**config.mk**
```make
export PLATFORM = ihp-sg13g2
export DESIGN_NAME = count_sink
export DESIGN_NICKNAME = d
export VERILOG_FILES = /design/src/rtl/count_sink.sv
export SDC_FILE = /design/constraint.sdc
export NUM_CORES = 1
export LEC_CHECK = 0
export ABC_AREA = 1
export BUFFER_PORTS_ARGS = -buffer_cell sg13g2_buf_1
export CORE_MARGIN = 30
export CORE_UTILIZATION = 50
export DETAILED_ROUTE_END_ITERATION = 8
export PLACE_DENSITY = 0.7
export SLEW_MARGIN = 0
export SYNTH_ARGS = -nofsm -noshare
export SYNTH_HDL_FRONTEND = slang
export SYNTH_SLANG_ARGS = --single-unit
```
**constraint.sdc**
```tcl
create_clock -name clk -period 5.2 [get_ports clk]
set_input_delay 1.56 -clock clk [delete_from_list [all_inputs] [get_ports clk]]
set_output_delay 1.56 -clock clk [all_outputs]
set_load 0.005 [all_outputs]
```
**src/rtl/count_sink.sv**
```systemverilog
// Checking tail for counter-driven designs: buffers accepted counter values in a FIFO and
// verifies drained values step by +1. Define COUNT_SINK_TRACE_EN to trace pops and stop on done.
module count_sink #(
   parameter int unsigned WIDTH = 32,
   parameter int unsigned DEPTH = 4,
   parameter int unsigned LIMIT = 5
) (
   input  logic                     clk,
   input  logic                     rst,
   input  logic                     in_valid,
   input  logic [WIDTH-1:0]         in_data,
   output logic                     in_ready,
   input  logic                     pop_en,
   output logic [WIDTH-1:0]         last_val,
   output logic [$clog2(DEPTH):0]   level,
   output logic                     err,
   output logic [7:0]               err_count,
   output logic                     done
);

   localparam int unsigned AW = $clog2(DEPTH);
   localparam int unsigned LW = AW + 1;

   localparam logic [LW-1:0]    LvlFull = LW'(DEPTH);
   localparam logic [LW-1:0]    LvlOne  = LW'(1);
   localparam logic [AW-1:0]    PtrOne  = AW'(1);
   localparam logic [15:0]      AccLim  = 16'(LIMIT);
   localparam logic [WIDTH-1:0] ValOne  = WIDTH'(1);

   localparam logic [1:0] StRun   = 2'd0;
   localparam logic [1:0] StDrain = 2'd1;
   localparam logic [1:0] StDone  = 2'd2;

   logic [1:0]       state_q, state_d;
   logic [15:0]      acc_q, acc_d;
   logic [AW-1:0]    wr_ptr_q, wr_ptr_d;
   logic [AW-1:0]    rd_ptr_q, rd_ptr_d;
   logic [LW-1:0]    level_q, level_d;
   logic [WIDTH-1:0] last_val_q, last_val_d;
   logic             err_q, err_d;
   logic [7:0]       err_count_q, err_count_d;
   logic             primed_q, primed_d;
   logic [WIDTH-1:0] mem_q [DEPTH];

   logic             push, pop, mismatch;
   logic [WIDTH-1:0] rd_data;

   assign in_ready = (state_q == StRun) && (level_q != LvlFull);
   assign push     = in_valid && in_ready;
   assign pop      = pop_en && (level_q != '0) && (state_q != StDone);
   assign rd_data  = mem_q[rd_ptr_q];
   // The first pop after reset only establishes the expected sequence.
   assign mismatch = pop && primed_q && (rd_data != last_val_q + ValOne);

   always_comb begin
      state_d     = state_q;
      acc_d       = acc_q;
      wr_ptr_d    = wr_ptr_q;
      rd_ptr_d    = rd_ptr_q;
      level_d     = level_q;
      last_val_d  = last_val_q;
      err_d       = err_q;
      err_count_d = err_count_q;
      primed_d    = primed_q;

      if (push) begin
         wr_ptr_d = wr_ptr_q + PtrOne;
         acc_d    = acc_q + 16'd1;
      end

      if (pop) begin
         rd_ptr_d   = rd_ptr_q + PtrOne;
         last_val_d = rd_data;
         primed_d   = 1'b1;
         if (mismatch) begin
            err_d = 1'b1;
            if (err_count_q != 8'hFF) err_count_d = err_count_q + 8'd1;
         end
      end

      case ({push, pop})
         2'b10:   level_d = level_q + LvlOne;
         2'b01:   level_d = level_q - LvlOne;
         default: level_d = level_q;
      endcase

      case (state_q)
         StRun:   if (push && (acc_q + 16'd1 == AccLim)) state_d = StDrain;
         StDrain: if (level_q == '0) state_d = StDone;
         StDone:  state_d = StDone;
         default: state_d = StRun;
      endcase
   end

   always_ff @(posedge clk) begin
      if (rst) begin
         state_q     <= StRun;
         acc_q       <= '0;
         wr_ptr_q    <= '0;
         rd_ptr_q    <= '0;
         level_q     <= '0;
         last_val_q  <= '0;
         err_q       <= 1'b0;
         err_count_q <= '0;
         primed_q    <= 1'b0;
      end else begin
         state_q     <= state_d;
         acc_q       <= acc_d;
         wr_ptr_q    <= wr_ptr_d;
         rd_ptr_q    <= rd_ptr_d;
         level_q     <= level_d;
         last_val_q  <= last_val_d;
         err_q       <= err_d;
         err_count_q <= err_count_d;
         primed_q    <= primed_d;
      end
   end

   // Storage needs no reset: pointers and level define what is valid.
   always_ff @(posedge clk) begin
      if (push) mem_q[wr_ptr_q] <= in_data;
   end

`ifdef COUNT_SINK_TRACE_EN
   always_ff @(posedge clk) begin
      if (!rst) begin
         if (pop) $write("%0d", rd_data);
         if (state_q == StDrain && state_d == StDone) $finish;
      end
   end
`else
   // Untraced build: no simulation side effects.
`endif

   assign last_val  = last_val_q;
   assign level     = level_q;
   assign err       = err_q;
   assign err_count = err_count_q;
   assign done      = (state_q == StDone);

endmodule

```
==> summary.txt, run 1 <==
RSZ-0062 raised after global routing - no
Metal4 GRT Util - 0%
# setup viols final - 0
Via count - 8644
Synthesis-to-finish area growth - 19.6%
Final ANT Viol Nets - 0
Tap Cells - 0
CTS Root Cell - buf_8
Largest net degree at the start of global routing - 17
Clock power frac - 24.7%
Startpoint Class - register
Failing checks - fanout limit
Most common cell after layout, fill and taps aside - nand2_1
Sequential power share - 54.6%
Crit. End Element - register
CTS tree - built
Post-synthesis compound-gate area fraction - 17.3%
Busiest grt layer - Metal2
Cell Int Power - 0.00418 W
Critical setup path kind - reg -> reg
DRC viols - 0
Synth warn - 1
Vert. Die Dim - 252 um
First-iteration detailed-routing DRC count - 383
Detailed-route wire length - 33800 um
Routed WL per cell - 20.9 um
Max VDD drop - 8.43 mV
FP Rows - 50
Max Cap Viol - 0
Worst flop-to-flop path startpoint - last_val[1]
Largest family of logic cells by synthesized area - simple AND/OR/NAND/NOR gates
Hold path start - mem_q[0][6]
Share of layout cells above drive strength 1 - 4.15%
Proportion of synthesized area in mux cells - 0%
Setup bufs post-CTS - 0
Status - finished with violations
Filler cells - 1958
Routability Congestion - 0.506
Post-Synthesis Cell Area - 18400 um2
Simple-gate share of the synthesized area - 19.4%
Via density - 5.36
Combinational group share of total power - 20.7%
Register area share after synthesis - 52.4%
# nets final - 1646
Worst setup path startpoint - last_val[1]
Drt first pass iters - 5
CP cell instances - nand2_2, nor3_2, nand4_1, nor3_2, nand4_1, nor3_2, nand4_1, nor3_2, nand3_1, nor3_2, nand3_1, nor3_2, nand2_1, nand2_1, nand3_1, nand2_1, nand3_1, nor2b_1, nand2_2, nand2_2, nor2b_2, nor2_1, nor2_1
Metal3 Use GR - 11.2%
Fmax - 303 MHz
Hold-fix buffer count after cts - 0
Final min period - 3.30 ns
Max-slew violation count - 0
Fin Setup TNS - 0 ns
Antenna violations before repair - 0
Worst clock skew - 0.00563 ns
Max-slew headroom - 87.9%
First-pass GRT wire length - 53800 um
Synth cell types - 28
Placed instance area - 20500 um2
I/O Pins - 82
Count of port buffers added during placement - 81
Synth Instances - 1266
Crit share post-route - 63.4%
Lkg Pwr - 989 nW
Die area - 63400 um2
Worst-Skew Late Latency - 0.37 ns
Syn_area_per_cell - 14.5 um2
CTS Buf Count - 49
DP Wirelength - 26400 um
Sw frac - 25.4%
Final instance area - 22000 um2
Crit-path most repeated cell - nor3_2
XOR/XNOR share of the synthesized area - 3.00%
Seq cells post-synth - 197
CTS resizes - 0
Tightest Pin Transition - 0.303 ns
# diodes - 0
Worst-path clk slew - 0.03 ns
Crit-path max FO - 7
Worst min path class - reg -> reg
Clock tree buffer depth - 3
Starting Density - 50.8%
Number of global-route vias before repair - 8576
CP max stage delay - 0.26 ns
CTS Sinks - 197
Worst Path Required - 5.46 ns
Max-fanout violation count - 1
Die extent in x - 252 um
P_sw - 0.00142 W
Most frequent cells in the layout - nand2_1 (252), o21ai_1 (202), dfrbpq_1 (197), tiehi (197), buf_1 (167)
Metal2 Use GR - 18.1%
Crit path DAT - 3.56 ns
Number of H-tree levels - 5
Total gr overflow - 0
Slowest cell on crit path - nand4_1
Pwr Density - 254 nW/um2
GRT Util Overall - 7.14%
Core Footprint - 36200 um2
Final hold viol count - 0
## final timing paths
| kind | to | slack, ns | cells after the start |
|---|---|---|---|
| max | err_count[2] | 1.90 | 23 |
| max reg2reg | err_count[2] | 1.90 | 23 |
| min | mem_q[0][6] | 0.28 | 2 |
| min reg2reg | mem_q[0][6] | 0.28 | 2 |
## power by group through the flow
stage | clock, W | sequential [W] | combinational, W
5_1_grt | 0.00146 | 0.00311 | 0.00133
3_3_place_gp | 0 | 0.00307 | 0.00113
4_1_cts | 0.00140 | 0.00306 | 0.00117
3_5_place_dp | 0 | 0.00308 | 0.00116
2_1_floorplan | 0 | 0.00300 | 0.000865
6_report | 0.00138 | 0.00306 | 0.00116
## synthesized netlist by cell type (all sizes together)
library cell	n	share of area (%)
a21oi	147	7.2
a221oi	1	0.079
a22oi	1	0.059
and2	2	0.099
and3	1	0.069
buf	70	3.0
dfrbpq	197	52
inv	161	4.8
nand2	257	10
nand2b	8	0.42
nand3	43	2.1
nand3b	3	0.21
nand4	15	0.89
nor2	90	3.6
nor2b	7	0.36
nor3	21	1.4
nor4	1	0.059
o21ai	202	10
tiehi	1	0.039
xnor2	30	2.4
xor2	8	0.63
## per-stage QoR
step	power, W	instances	setup WS, ns	utilization [%]	hold slack [ns]
floorplan	0.00387	1462	2.44	-	0.266
global placement	0.00419	1559	2.03	56.6	0.277
detailed placement	0.00424	1559	1.89	56.6	0.281
CTS	0.00563	1613	1.88	60.8	0.290
global route	0.00590	1613	1.40	60.8	0.301
finish	0.00560	1613	1.90	60.8	0.285
## logic make-up after synthesis
logic type / after synthesis
xor+xnor: 38
flops: 197
simple gates: 448
buf+inv: 231
other cells: 1
compound gates: 351
## worst max-delay path: cells and delay by family, from the launching register on
kind	cells	cell delay, ns
flops	1	0.22
simple gates	23	2.95
## cell type report
class | instances | area [um2] | area share, %
sequential | 197 | 9650 | 43.8
multi-input combinational | 837 | 7310 | 33.2
clock buffer | 49 | 1500 | 6.83
tie | 197 | 1430 | 6.49
timing repair buffer | 167 | 1210 | 5.51
inverter | 161 | 878 | 3.99
clock inverter | 5 | 27.2 | 0.124
## state kept, by name (all words and copies together) (netlist names), named ones only
signal and flops:
level 3, primed_q 1, err_count 8, state_q 2, err 1, mem_q 128, acc_q 16, last_val 32
wr_ptr_q 2, rd_ptr_q 2
## layer usage
layer   vias up  routed length, um
Metal1     4744                  -
Metal2     3783              18500
Metal3      117              14700
Metal4        0                602
Metal5        -                  0
No activity file was read; power rests on OpenSTA's default activity.
==> run 2: changes to the inputs <==
Clock period 5.2 ns to 3.2 ns, I/O delays scaled along.
==> run 2 against run 1 <==
The flow still finishes with violations (fanout limit); first-iteration DRC count up 3.4%; clock-buffer cell count unchanged; maximum frequency grew 5.4%; critical path depth up 1; sequential power rose by 62%; worst hold slack better by 0.0018 ns; combinational power is 68% higher; critical path type unchanged; critical endpoint is now err_count[0]; largest cell class unchanged.
==> summary.txt, run 2 (synthesis gave the netlist of run 1 again) <==
Status - finished with violations (unchanged)
Failing checks - fanout limit (unchanged)
Lkg Pwr - 966 nW (was 989 nW)
First-pass GRT wire length - 54600 um (was 53800 um)
Final min period - 3.13 ns (was 3.30 ns)
# nets final - 1689 (was 1646)
Fmax - 320 MHz (was 303 MHz)
Max-slew violation count - 0 (unchanged)
Tap Cells - 0 (unchanged)
Final instance area - 22400 um2 (was 22000 um2)
Via density - 5.33 (was 5.36)
Total gr overflow - 0 (unchanged)
DP Wirelength - 26600 um (was 26400 um)
Family with the most delay on the worst path - simple AND/OR/NAND/NOR gates (unchanged)
Worst-Skew Late Latency - 0.39 ns (was 0.37 ns)
FP Rows - 50 (unchanged)
Routed WL per cell - 21.0 um (was 20.9 um)
Crit path buffers/inverters - 3 (was 0)
Max reg flops - 128 (unchanged)
Share of layout cells above drive strength 1 - 6.22% (was 4.15%)
Most common cell after layout, fill and taps aside - nand2_1 (unchanged)
Synthesis-to-finish area growth - 21.9% (was 19.6%)
DRC viols - 0 (unchanged)
CTS Buf Count - 49 (unchanged)
Metal3 Wirelength - 14700 um (about the same)
Crit. End Element - register (unchanged)
Die area - 63400 um2 (unchanged)
Final ANT Viol Nets - 0 (unchanged)
CP max stage delay - 0.19 ns (was 0.26 ns)
Crit path DAT - 3.39 ns (was 3.56 ns)
Number of H-tree levels - 5 (unchanged)
Worst clock skew - 0.0237 ns (was 0.00563 ns)
FF-to-FF setup slack - 0.07 ns (was 1.90 ns)
Largest net degree at the start of global routing - 17 (unchanged)
Placed instance area - 20600 um2 (was 20500 um2)
First-iteration detailed-routing DRC count - 396 (was 383)
DRT Metal2 WL - 19400 um (was 18500 um)
Die extent in x - 252 um (unchanged)
Worst Path Required - 3.47 ns (was 5.46 ns)
Clock tree buffer depth - 3 (unchanged)
Slowest cell on crit path - dfrbpq_2 (was nand4_1)
CTS Sinks - 197 (unchanged)
Core Footprint - 36200 um2 (unchanged)
Hold-fix buffer count after cts - 0 (unchanged)
Antenna violations before repair - 0 (unchanged)
Startpoint Class - register (unchanged)
Max Cap Viol - 0 (unchanged)
Routability Congestion - 0.507 (was 0.506)
Max-fanout violation count - 1 (unchanged)
Detailed-route wire length - 34700 um (was 33800 um)
Critical setup path kind - reg -> reg (unchanged)
Final hold viol count - 0 (unchanged)
Routed wl Metal4 - 683 um (was 602 um)
RSZ-0062 raised after global routing - yes (was no)
Tightest Pin Transition - 0.357 ns (was 0.303 ns)
Max VDD drop - 11.5 mV (was 8.43 mV)
Worst min path class - reg -> reg (unchanged)
Starting Density - 50.8% (unchanged)
GRT Util Overall - 7.28% (was 7.14%)
# diodes - 0 (unchanged)
Largest reg by FF count - mem_q (unchanged)
CTS Root Cell - buf_8 (unchanged)
Top routing layer used - Metal4 (unchanged)
# setup viols final - 0 (unchanged)
Worst-path clk slew - 0.03 ns (about the same)
Crit-path max FO - 7 (unchanged)
CP cell instances - nand2_2, nor3_2, nand4_1, nor3_2, nand4_1, buf_2, nor3_2, nand4_1, nor3_2, nand4_1, nor3_2, nand4_1, buf_2, nor3_2, buf_1, nand4_1, nand2_2, nand2_2, nor2_2, nand2_2, nand2_2, nor2b_2, nor2_1, nor2_1 (was nand2_2, nor3_2, nand4_1, nor3_2, nand4_1, nor3_2, nand4_1, nor3_2, nand3_1, nor3_2, nand3_1, nor3_2, nand2_1, nand2_1, nand3_1, nand2_1, nand3_1, nor2b_1, nand2_2, nand2_2, nor2b_2, nor2_1, nor2_1)
Crit share post-route - 97.8% (was 63.4%)
Most frequent cells in the layout - nand2_1 (244), o21ai_1 (202), tiehi (197) (was nand2_1 (252), o21ai_1 (202), dfrbpq_1 (197), tiehi (197), buf_1 (167))
Drt first pass iters - 4 (was 5)
Filler cells - 1966 (was 1958)
Vert. Die Dim - 252 um (unchanged)
Number of global-route vias before repair - 8643 (was 8576)
Via count - 8833 (was 8644)
Max-slew headroom - 85.8% (was 87.9%)
Pwr Total - 0.00917 W (was 0.00560 W)
I/O Pins - 82 (unchanged)
Pwr Density - 409 nW/um2 (was 254 nW/um2)
Count of port buffers added during placement - 81 (unchanged)
CTS tree - built (unchanged)
-- run 2: cell count changes in the layout (fill, tap and decap cells not counted), sizes merged --
| cell | previous run | this run |
|---|---|---|
| buf | 216 | 259 |
-- run 2: worst reg2reg max path: cells and delay by family (launching register included) --
family | cells | stage delay (ns)
AND/OR/NAND/NOR | 21 | 2.47
flip-flops | 1 | 0.19
buffers and inverters | 3 | 0.35
-- run 2: area by class of cell --
type	instances	area, um2	area share [%]
clock inverters	5	27.2	0.121
inverters	161	882	3.93
repair buffers	210	1560	6.95
clock buffers	49	1500	6.71
multi-input cells	837	7360	32.8
tie cells	197	1430	6.38
flip-flops and latches	197	9660	43.1
-- run 2: timing repair --
action,in CTS,in global routing
setup buffers,2,27
pin swaps,2,16
resized for setup,0,28
endpoints found under the setup margin,9,9
-- run 2: per-stage QoR --
stage,worst slack [ns],hold WS [ns],cells,TNS [ns],utilization [%]
after floorplan,0.438,0.266,1462,0,-
after global placement,0.0458,0.277,1573,0,56.9
after detailed placement,-0.121,0.281,1573,-0.912,56.9
after CTS,0.0270,0.290,1629,0,61.2
after global routing,-0.144,0.300,1656,-0.887,62.0
final,0.0713,0.287,1656,0,62.0
-- run 2: report_power, final --
group          switching (W)  internal (W)
logic                0.00120      0.000745
registers           0.000382       0.00459
clock network       0.000760       0.00149
-- run 2: final timing paths --
path	startpoint	to	cells past startpoint
setup reg to reg	last_val[0]	err_count[0]	24
setup / recovery	last_val[0]	err_count[0]	24
hold reg to reg	mem_q[0][27]	mem_q[0][27]	2
hold / removal	mem_q[0][27]	mem_q[0][27]	2
-- run 2: routing by layer --
metal / vias to the layer above / global-route usage [%]
Metal4: 0 / 0
Metal3: 118 / 11.1
Metal2: 3882 / 18.8
Metal1: 4833 / -
Metal5: - / 0
==> run 3: changes to the inputs <==
Clock period 3.2 ns to 3.7 ns, I/O delays scaled along.
==> run 3 against run 2 <==
The run still ends with fanout limit unresolved; cell count decreased by 1.8%; worst hold slack got worse by 0.0011 ns; via count decreased by 1.8%; critical path depth increased by 1; sequential power decreased by 14%; sequential share of layout area increased by 0.56 points; maximum frequency decreased by 4.5%; non-clock buffer count decreased by 30; clock skew decreased by 0.011 ns; flip-flop and latch count unchanged.
==> summary.txt, run 3 (synthesis gave the netlist of run 1 again) <==
Pwr Density - 356 nW/um2 (was 409 nW/um2)
Routability Congestion - 0.509 (was 0.507)
Max VDD drop - 4.76 mV (was 11.5 mV)
First-pass GRT wire length - 53900 um (was 54600 um)
Worst flop-to-flop path startpoint - last_val[1] (was last_val[0])
Count of port buffers added during placement - 81 (unchanged)
Final ANT Viol Nets - 0 (unchanged)
# nets final - 1659 (was 1689)
Crit. End Element - register (unchanged)
Via count - 8671 (was 8833)
Failing checks - fanout limit (unchanged)
R2r endpoint - err_count[5] (was err_count[0])
Routed WL per cell - 20.9 um (was 21.0 um)
GRT Util Overall - 7.20% (was 7.28%)
I/O Pins - 82 (unchanged)
CTS Sinks - 197 (unchanged)
Combinational group share of total power - 20.9% (was 21.2%)
DP Wirelength - 26500 um (was 26600 um)
Largest reg by FF count - mem_q (unchanged)
Die extent in x - 252 um (unchanged)
Max Cap Viol - 0 (unchanged)
P_sw - 0.00200 W (was 0.00234 W)
# diodes - 0 (unchanged)
Hold-fix buffer count after cts - 0 (unchanged)
Clock tree buffer depth - 3 (unchanged)
RSZ-0062 raised after global routing - no (was yes)
Worst setup path startpoint - last_val[1] (was last_val[0])
Tightest Pin Transition - 0.352 ns (was 0.357 ns)
Critical setup path kind - reg -> reg (unchanged)
Worst-Skew Late Latency - 0.38 ns (was 0.39 ns)
Fin Setup TNS - 0 ns (unchanged)
Vert. Die Dim - 252 um (unchanged)
Status - finished with violations (unchanged)
Crit-path most repeated cell - nor3_2
Core Footprint - 36200 um2 (unchanged)
CTS Buf Count - 49 (unchanged)
Critical Path End - err_count[5] (was err_count[0])
FF-to-FF setup slack - 0.42 ns (was 0.07 ns)
Share of layout cells above drive strength 1 - 4.31% (was 6.22%)
Tap Cells - 0 (unchanged)
Sw frac - 25.4% (was 25.5%)
# setup viols final - 0 (unchanged)
Max-slew violation count - 0 (unchanged)
DRC viols - 0 (unchanged)
Most common cell after layout, fill and taps aside - nand2_1 (unchanged)
Reg2Reg Depth - 25 (was 24)
Synthesis-to-finish area growth - 20.2% (was 21.9%)
CTS tree - built (unchanged)
Detailed-route wire length - 33900 um (was 34700 um)
Cell Int Power - 0.00588 W (was 0.00682 W)
Max-fanout violation count - 1 (unchanged)
Via density - 5.33 (about the same)
Max-slew headroom - 86.0% (was 85.8%)
Worst Path Required - 3.96 ns (was 3.47 ns)
First-iteration detailed-routing DRC count - 376 (was 396)
Slowest cell on crit path - dfrbpq_1 (was dfrbpq_2)
Worst-path clk slew - 0.03 ns (about the same)
Fmax - 305 MHz (was 320 MHz)
Die area - 63400 um2 (unchanged)
Crit share post-route - 88.5% (was 97.8%)
Number of global-route vias before repair - 8694 (was 8643)
Number of H-tree levels - 5 (unchanged)
Most frequent cells in the layout - nand2_1 (252), o21ai_1 (202), dfrbpq_1 (197), tiehi (197), buf_1 (177) (was nand2_1 (244), o21ai_1 (202), tiehi (197))
FP Rows - 50 (unchanged)
Worst clock skew - 0.0123 ns (was 0.0237 ns)
Crit-path max FO - 7 (unchanged)
Worst min path class - reg -> reg (unchanged)
Sequential power share - 54.5% (was 54.2%)
Final min period - 3.28 ns (was 3.13 ns)
Crit path DAT - 3.54 ns (was 3.39 ns)
CP max stage delay - 0.23 ns (was 0.19 ns)
Worst hold margin - 0.286 ns (was 0.287 ns)
Lkg Pwr - 980 nW (was 966 nW)
CTS Root Cell - buf_8 (unchanged)
Largest net degree at the start of global routing - 17 (unchanged)
Filler cells - 1962 (was 1966)
Antenna violations before repair - 0 (unchanged)
Total gr overflow - 0 (unchanged)
Starting Density - 50.8% (unchanged)
Clock power frac - 24.6% (was 24.5%)
Startpoint Class - register (unchanged)
Drt first pass iters - 4 (unchanged)
Max reg flops - 128 (unchanged)
Final hold viol count - 0 (unchanged)
-- run 3: power groups by stage --
stage / Sequential (W) / Combinational (W) / Clock (W)
global route: 0.00436 / 0.00190 / 0.00205
global placement: 0.00430 / 0.00160 / 0
CTS: 0.00429 / 0.00166 / 0.00196
floorplan: 0.00422 / 0.00122 / 0
detailed placement: 0.00431 / 0.00165 / 0
finish: 0.00429 / 0.00165 / 0.00194
-- run 3: repair_timing --
item	in CTS	in global routing
setup buffers	0	6
setup endpoints to repair	0	9
resized for setup	0	0
-- run 3: final cells by class --
type | instances | area (um2) | area share, %
clock buffers | 49 | 1500 | 6.80
clock inverters | 5 | 27.2 | 0.123
inverters | 161 | 878 | 3.97
repair buffers | 180 | 1310 | 5.93
tie cells | 197 | 1430 | 6.46
multi-input cells | 837 | 7310 | 33.1
flip-flops and latches | 197 | 9650 | 43.6
-- run 3: how the worst min path moves through the flow --
stage | cells past startpoint | endpoint | slack [ns] | startpoint
final | 2 | mem_q[2][16] | 0.29 | mem_q[2][16]
after CTS | 2 | mem_q[2][5] | 0.29 | mem_q[2][5]
after floorplan | 2 | mem_q[2][5] | 0.27 | mem_q[2][5]
after detailed placement | 2 | mem_q[2][5] | 0.28 | mem_q[2][5]
after global placement | 2 | mem_q[1][7] | 0.28 | mem_q[1][7]
after global routing | 2 | mem_q[0][26] | 0.30 | mem_q[0][26]
-- run 3: metal layers --
metal	part of all wire [%]	vias up	routed length [um]	track usage, %
Metal2	56	3785	18900	18.2
Metal3	43	94	14500	11.3
Metal5	0.083	-	28	0
Metal4	1.3	10	455	0.0346
Metal1	-	4782	-	-
-- run 3: through the flow --
step / worst slack (ns) / cells / instance area (um2) / power, W / util, %
global placement: 0.498 / 1566 / 20500 / 0.00590 / 56.7
floorplan: 0.938 / 1462 / 19800 / 0.00544 / -
detailed placement: 0.325 / 1566 / 20500 / 0.00596 / 56.7
finish: 0.424 / 1626 / 22100 / 0.00788 / 61.1
CTS: 0.305 / 1620 / 22100 / 0.00792 / 61.0
global route: 0.0140 / 1626 / 22100 / 0.00831 / 61.1
-- run 3: critical path: cells and delay by family (launching register included) --
family / cells / cell delay [ns]
buffers and inverters: 2 / 0.22
flip-flops: 1 / 0.23
AND/OR/NAND/NOR: 23 / 2.69
